$ cat src/rtl/instr_loader.sv
// instr_loader: accepts decoded instruction fields, range-checks them, packs
// each into a 32-bit word and writes it into the processor Z instruction RAM
// through the processor's load port. Asserts working once the last word lands.
//
// Handshake: a field set transfers on a rising clock edge where
// in_valid && in_ready are both 1. in_ready is registered and is only high
// in LOAD, so at most one transfer happens per write cycle. The source may
// hold in_valid high indefinitely; nothing is consumed while in_ready is low.
module instr_loader #(
    parameter int ADDR_W    = 9,
    parameter int ADDR_STEP = 4,
    parameter int MAX_WORDS = 128
) (
    input  logic              clock,
    input  logic              resetn,
    input  logic              start,
    input  logic [ADDR_W-1:0] base_addr,
    input  logic              stop,
    input  logic              in_valid,
    output logic              in_ready,
    input  logic [3:0]        in_icode,
    input  logic [3:0]        in_ifun,
    input  logic [3:0]        in_rA,
    input  logic [3:0]        in_rB,
    input  logic [15:0]       in_valC,
    input  logic              in_last,
    output logic [ADDR_W-1:0] mem_addr,
    output logic              mem_wEn,
    output logic [31:0]       mem_wDat,
    output logic              working,
    output logic [7:0]        count,
    output logic              err,
    output logic [1:0]        err_code,
    output logic [2:0]        state_dbg
);

    typedef enum logic [2:0] {
        IDLE = 3'd0,
        LOAD = 3'd1,
        WR   = 3'd2,
        HOLD = 3'd3,
        RUN  = 3'd4,
        ERR  = 3'd5
    } state_t;

    localparam logic [ADDR_W-1:0] STEP    = ADDR_W'(ADDR_STEP);
    localparam logic [7:0]        MAX_CNT = 8'(MAX_WORDS);

    localparam logic [1:0] CODE_FUNC = 2'd1;
    localparam logic [1:0] CODE_REG  = 2'd2;
    localparam logic [1:0] CODE_OVF  = 2'd3;

    state_t state;
    logic   last_q;
    logic   bad_func;
    logic   bad_reg;

    assign state_dbg = state;

    // Legality of the presented field set: IRMOV and the four OP functions only.
    always_comb begin
        bad_func = 1'b1;
        bad_reg  = 1'b0;
        case (in_icode)
            4'h3: begin
                bad_func = (in_ifun != 4'h0);
                bad_reg  = (in_rA != 4'hF) || (in_rB > 4'd5);
            end
            4'h6: begin
                bad_func = (in_ifun > 4'd3);
                bad_reg  = (in_rA > 4'd5) || (in_rB > 4'd5);
            end
            default: ;
        endcase
    end

    // Session FSM with all load-port and status outputs registered.
    always_ff @(posedge clock) begin
        if (!resetn) begin
            state    <= IDLE;
            last_q   <= 1'b0;
            in_ready <= 1'b0;
            mem_addr <= '0;
            mem_wEn  <= 1'b0;
            mem_wDat <= '0;
            working  <= 1'b0;
            count    <= '0;
            err      <= 1'b0;
            err_code <= '0;
        end else begin
            case (state)
                IDLE, ERR: begin
                    if (start) begin
                        state    <= LOAD;
                        mem_addr <= base_addr;
                        count    <= '0;
                        err      <= 1'b0;
                        err_code <= '0;
                        in_ready <= 1'b1;
                    end
                end
                LOAD: begin
                    if (in_valid) begin
                        in_ready <= 1'b0;
                        // Illegal words are rejected even when flagged last.
                        if (bad_func) begin
                            state    <= ERR;
                            err      <= 1'b1;
                            err_code <= CODE_FUNC;
                        end else if (bad_reg) begin
                            state    <= ERR;
                            err      <= 1'b1;
                            err_code <= CODE_REG;
                        end else if (count == MAX_CNT) begin
                            state    <= ERR;
                            err      <= 1'b1;
                            err_code <= CODE_OVF;
                        end else begin
                            state    <= WR;
                            mem_wDat <= {in_icode, in_ifun, in_rA, in_rB, in_valC};
                            last_q   <= in_last;
                            mem_wEn  <= 1'b1;
                        end
                    end
                end
                WR: begin
                    state   <= HOLD;
                    mem_wEn <= 1'b0;
                end
                HOLD: begin
                    // The processor registers wEn, so the write lands at the
                    // end of this cycle; only then advance the address.
                    count    <= count + 8'd1;
                    mem_addr <= mem_addr + STEP;
                    if (last_q) begin
                        state   <= RUN;
                        working <= 1'b1;
                    end else begin
                        state    <= LOAD;
                        in_ready <= 1'b1;
                    end
                end
                RUN: begin
                    if (stop) begin
                        state   <= IDLE;
                        working <= 1'b0;
                    end
                end
                default: begin
                    state    <= IDLE;
                    in_ready <= 1'b0;
                    mem_wEn  <= 1'b0;
                    working  <= 1'b0;
                end
            endcase
        end
    end

endmodule

$ cat config.mk
export PLATFORM = ihp-sg13g2
export DESIGN_NAME = instr_loader
export DESIGN_NICKNAME = d
export VERILOG_FILES = /design/src/rtl/instr_loader.sv
export SDC_FILE = /design/constraint.sdc
export NUM_CORES = 1
export LEC_CHECK = 0
export CAP_MARGIN = 20
export CELL_PAD_IN_SITES_DETAIL_PLACEMENT = 0
export CELL_PAD_IN_SITES_GLOBAL_PLACEMENT = 1
export CORE_MARGIN = 25
export CORE_UTILIZATION = 53
export DETAILED_ROUTE_END_ITERATION = 12
export DONT_BUFFER_PORTS = 1
export GPL_ROUTABILITY_DRIVEN = 1
export PLACE_DENSITY_LB_ADDON = 0.1
export RECOVER_POWER = 100
export SLEW_MARGIN = 15
export SYNTH_ARGS = -nofsm -noshare
export SYNTH_HDL_FRONTEND = slang
export SYNTH_SLANG_ARGS = --single-unit
export TNS_END_PERCENT = 50
$ cat constraint.sdc
create_clock -name clock -period 2.2 [get_ports clock]
set_clock_uncertainty 0.2 [all_clocks]
set_input_delay 0.22 -clock clock [delete_from_list [all_inputs] [get_ports clock]]
set_output_delay 0.22 -clock clock [all_outputs]
set_load 0.005 [all_outputs]
# == Word-level counts from Yosys, hierarchy flattened ==
# Cells that the tools add are included.
# classes
n_addsub,2
n_lt_le_gt_ge,3
n_eq_ne,18
mux,38
bitwise_logic,6
reduce_logical,17
# ops
operator,count
$mux 3,7
$pmux 9 s2,1
$ne 2x2->1 const B,8
$pmux 8 s2,1
$pmux 3 s5,1
$mux 1,14
$mux 2,5
$reduce_and 5->1,2
$add 9x3->9 const B,1
$mux 9,1
$add 8x1->8 const B,1
$eq 8x8->1 const B,1
$gt 4x3->1 const B,2
$mux 8,1
$ne 4x4->1 const B,2
$pmux 1 s2,4
$reduce_and 4->1,2
$reduce_or 4->1,2
$eq 3x2->1 const B,2
$eq 3x3->1 const B,2
$not 1->1,6
$reduce_and 3->1,2
$eq 4x2->1 const B,1
$eq 4x3->1 const B,1
11 further kinds,14
# totals
regBits,59
input_bits,47
output_inout_bits,58

# == Longest topological paths before layout ==
# logic_depth
ltp_word,7
mapped_depth,8
depth_no_buf,5

# == Worst setup path before layout ==
# No wires, ideal clock.
# synth_path
kind,register to register
start,register count[3]
end,register last_q
setup_time_ns,0.122
arrival_time_ns,0.988
slack_ns,0.891
path_stages_with_launch,8
period_less_slack_ns,1.309
path_cell_list,dfrbpq_1 -> nor4_2 -> nand4_1 -> and3_1 -> nand3_1 -> buf_8 -> buf_16 -> mux2_1
# synth_between
elab_chain_len,3
# synth_lines
element,line_no,source
"start, declared",31,"output logic [7:0] count,"
"start signal, assigned",133,count <= count + 8'd1;
$eq 8x8->1,114,end else if (count == MAX_CNT) begin
$not 1->1 (no source line),--,
$reduce_and 5->1 (no source line),--,
"end signal, assigned",121,last_q <= in_last;
"end, declared",54,logic last_q;
# Every way passes these cells.
# A chain may end at the register's enable or synchronous reset.

# == Worst setup path after layout ==
# layout_path
start,register state[2] (netlist: state_dbg[2])
end,register mem_addr[5]
# layout_between
elab_chain_len,4
elab_cells_between_ends,8
classes_between,eq/ne: 3; mux: 1; reduce/logical: 4
# layout_lines
element,line_no,source
"start, declared",53,state_t state;
"start signal, assigned",80,state <= IDLE;
"start signal, assigned",94,state <= LOAD;
"start signal, assigned",107,state <= ERR;
$eq 3x3->1 or $logic_not 3->1 (tied branches),91,case (state)
$reduce_or 2->1,91,
$ne 2x2->1 (no source line) or $reduce_bool 2->1 (tied branches),--,
$reduce_and 2->1 (no source line),--,
"end signal, assigned",95,mem_addr <= base_addr;
"end signal, assigned",134,mem_addr <= mem_addr + STEP;
"end, declared",27,"output logic [ADDR_W-1:0] mem_addr,"
# Several ways; a longest one is shown, not always the timed one.

==> impl_metrics.ini <==
[sta]
drv_fanout = 1
max_freq_mhz = 491
hold_slack_ns = 0.0368
rsz0062_at_grt = no
tns_ns = 0
fin_crit_ns = 2.04
worst_slack_ns = 0.163
worstMarginPinSlew_ns = 0.404
finalSetupViolations = 0
timing.final.hold_violations = 0
fin_crit_sh_pct = 92.6
drv_slew = 0
slew_headroom_pct = 83.9

[power]
max-vdd-ir-drop_mv = 3.19
p_per_area_mw_per_mm2 = 397
clockPowerShare_pct = 29.2
pwr-share-comb_pct = 16.7
switching_share_pct = 20.6
p_leak_nw = 252
p_seq_share_pct = 54.2
p_int_mw = 2.35
fin_total_pwr_mw = 2.97
p_switching_mw = 0.612

[yosys]
yosysUniqueCellTypes = 34
synthTopCellsByArea = dfrbpq_1 (49%), mux2_1 (9.8%), and2_1 (9.7%)
synthFlopType = dfrbpq_1
synth_compound_area_share_pct = 9.74
ys_seq_area_share_pct = 49.0
yosysMostFrequentCell = and2_1
synth_comb_area_leader = simple AND/OR/NAND/NOR gates
synthMuxAreaShare_pct = 9.84
ys_warn_count = 1
syn_area_sq_mm = 0.00590
synthXorXnorAreaFrac_pct = 0.984
synthSimpleGateAreaFrac_pct = 23.8
synthCells = 335
synthTopCellsByCount = and2_1 (63), dfrbpq_1 (59), mux2_1 (32), a21oi_1 (24), nor2_1 (20)
synth_top_area_share_pct = 49.0
yosys.area.top_type = dfrbpq_1
synth_seq_cells = 59
avgSynthCellArea_sq_um = 17.6

[setup_path]
path_class = register to register
worstPathRequired_ns = 2.21
cp.arrival_ns = 2.05
cp-end-kind = register
path_max_fanout = 6
startpoint_type = register

[floorplan]
rows = 27
die_area_sq_mm = 0.0242
dieHeight_um = 156
initial_utilization_pct = 55.3
die-width_um = 156
io_pins = 105
nWellTaps = 0
coreArea_sq_mm = 0.0107

[place]
hpwl_um = 9060
place_area_sq_mm = 0.00613
preCtsSetupSlack_ns = 0.516
place_congestion = 0.543
portBuffers = 0
placed_cells = 387

[routing]
wire_per_inst_um = 27.3
viasPerCell = 5.65
dr.pass1.iters = 4
finalWirelength_um = 13000
ant_nets = 0
drt-initial-drc-count = 165
drc = 0
route.vias.total = 2680

[hold_path]
hold_path_class = primary input to register

[cts]
clock_latency_ns = 0.33
cts_tree = done
clock_tree.root_cell = buf_4
cts.sinks = 59
cts_buffer_depth = 2
htreeDepth = 4
clk_pin_slew_ns = 0.03
cts_buffers = 17

[layout]
drive_above_1_share_pct = 5.70
final_core_util_pct = 70.0
area_growth_pct = 26.6
fillers = 490
multiInputGateArea_sq_mm = 0.00261
seq_area_sq_mm = 0.00289
antenna_cells = 0
fin_cells = 474
nNetsFinal = 518
final_cell_area_sq_mm = 0.00747

[global_route]
grt_pass1_wl_um = 19200
grt_max_degree = 60
gr-total-overflow = 0
grt_pass1_vias = 2711
antenna_found_initial = 0
grt_usage_pct = 7.35

[outcome]
violations = max-fanout violations
outcome = finished with violations

[flow_run]
maxCapViolCount = 0
layout make-up:
cell class / instances / share of cell area [%]
Tie cell: 59 / 5.73
Clock inverter: 5 / 0.364
Timing Repair Buffer: 79 / 14.1
Sequential cell: 59 / 38.7
Multi-Input combinational cell: 241 / 34.9
Inverter: 14 / 1.02
Clock buffer: 17 / 5.24
routing by layer:
| layer | vias to the layer above | GRT usage, % | routed length [um] |
|---|---|---|---|
| Metal1 | 1409 | - | - |
| Metal2 | 1222 | 18.6 | 6840 |
| Metal3 | 49 | 11.6 | 5880 |
| Metal4 | 0 | 0 | 239 |
| Metal5 | - | 0 | 0 |
path summary, 6_finish.rpt:
check                from      endpoint  slack (ns)  cells after the start
min reg2reg      in_ready      in_ready        0.11                      2
min            in_ifun[3]  state_dbg[2]        0.04                      4
max reg2reg  state_dbg[2]   mem_addr[5]        0.16                      7
max          state_dbg[2]   mem_addr[5]        0.16                      7
power by group through the flow:
stage,Combinational [mW],Sequential (mW),Clock (mW)
3_3_place_gp,0.360,1.62,0
5_1_grt,0.550,1.62,0.939
2_1_floorplan,0.346,1.60,0
4_1_cts,0.469,1.61,0.885
3_5_place_dp,0.362,1.62,0
6_report,0.494,1.61,0.865
state kept, by name (all words and copies together) (netlist names):
name and flops:
count 8, err 1, err_code 2, in_ready 1, last_q 1, mem_addr 9, mem_wDat 32, mem_wEn 1
state_dbg 3, working 1
repair_timing:
action / in CTS / in global routing
setup buffers: 0 / 2
endpoints found under the hold margin: 51 / 0
hold buffers: 53 / 0
setup endpoints to repair: 0 / 1
gates resized for setup: 0 / 0
worst max-delay path, stage by stage (launching register included):
cell,delay (ns)
dfrbpq_1,0.25
xnor2_1,0.21
nand2_1,0.18
buf_1,0.18
o21ai_1,0.10
dlygate4sd3_1,0.39
nor3_1,0.03
dlygate4sd3_1,0.38
logic make-up (layout without fill, tap and decap cells):
group	Yosys count	in the layout
mux	32	32
flops	59	59
other cells	1	59
compound gates	57	57
simple gates	148	148
xor+xnor	4	4
buf+inv	34	115
cell usage in the layout, fill, tap and decap left out:
master,synthesis,layout
and2_1,63,63
dfrbpq_1,59,59
tiehi,1,59
dlygate4sd3_1,0,53
mux2_1,32,32
buf_1,12,26
a21oi_1,24,24
nor2_1,20,20
inv_1,14,19
o21ai_1,16,16
buf_8,3,16
nand2_1,12,12
nand3_1,8,8
a22oi_1,8,8
and3_1,7,7
nand3b_1,6,6
nand4_1,6,6
nor2b_1,6,6
nand2b_1,5,5
a221oi_1,5,5
nor2b_2,3,3
a21o_1,3,3
nor3_1,3,3
nand2b_2,2,2
nor3_2,2,2
xor2_1,2,2
nor4_1,1,2
xnor2_1,2,2
a21o_2,1,1
and3_2,1,1
nor2_2,1,1
or3_1,1,1
buf_4,0,1
Power figures use the tool's default switching activity.
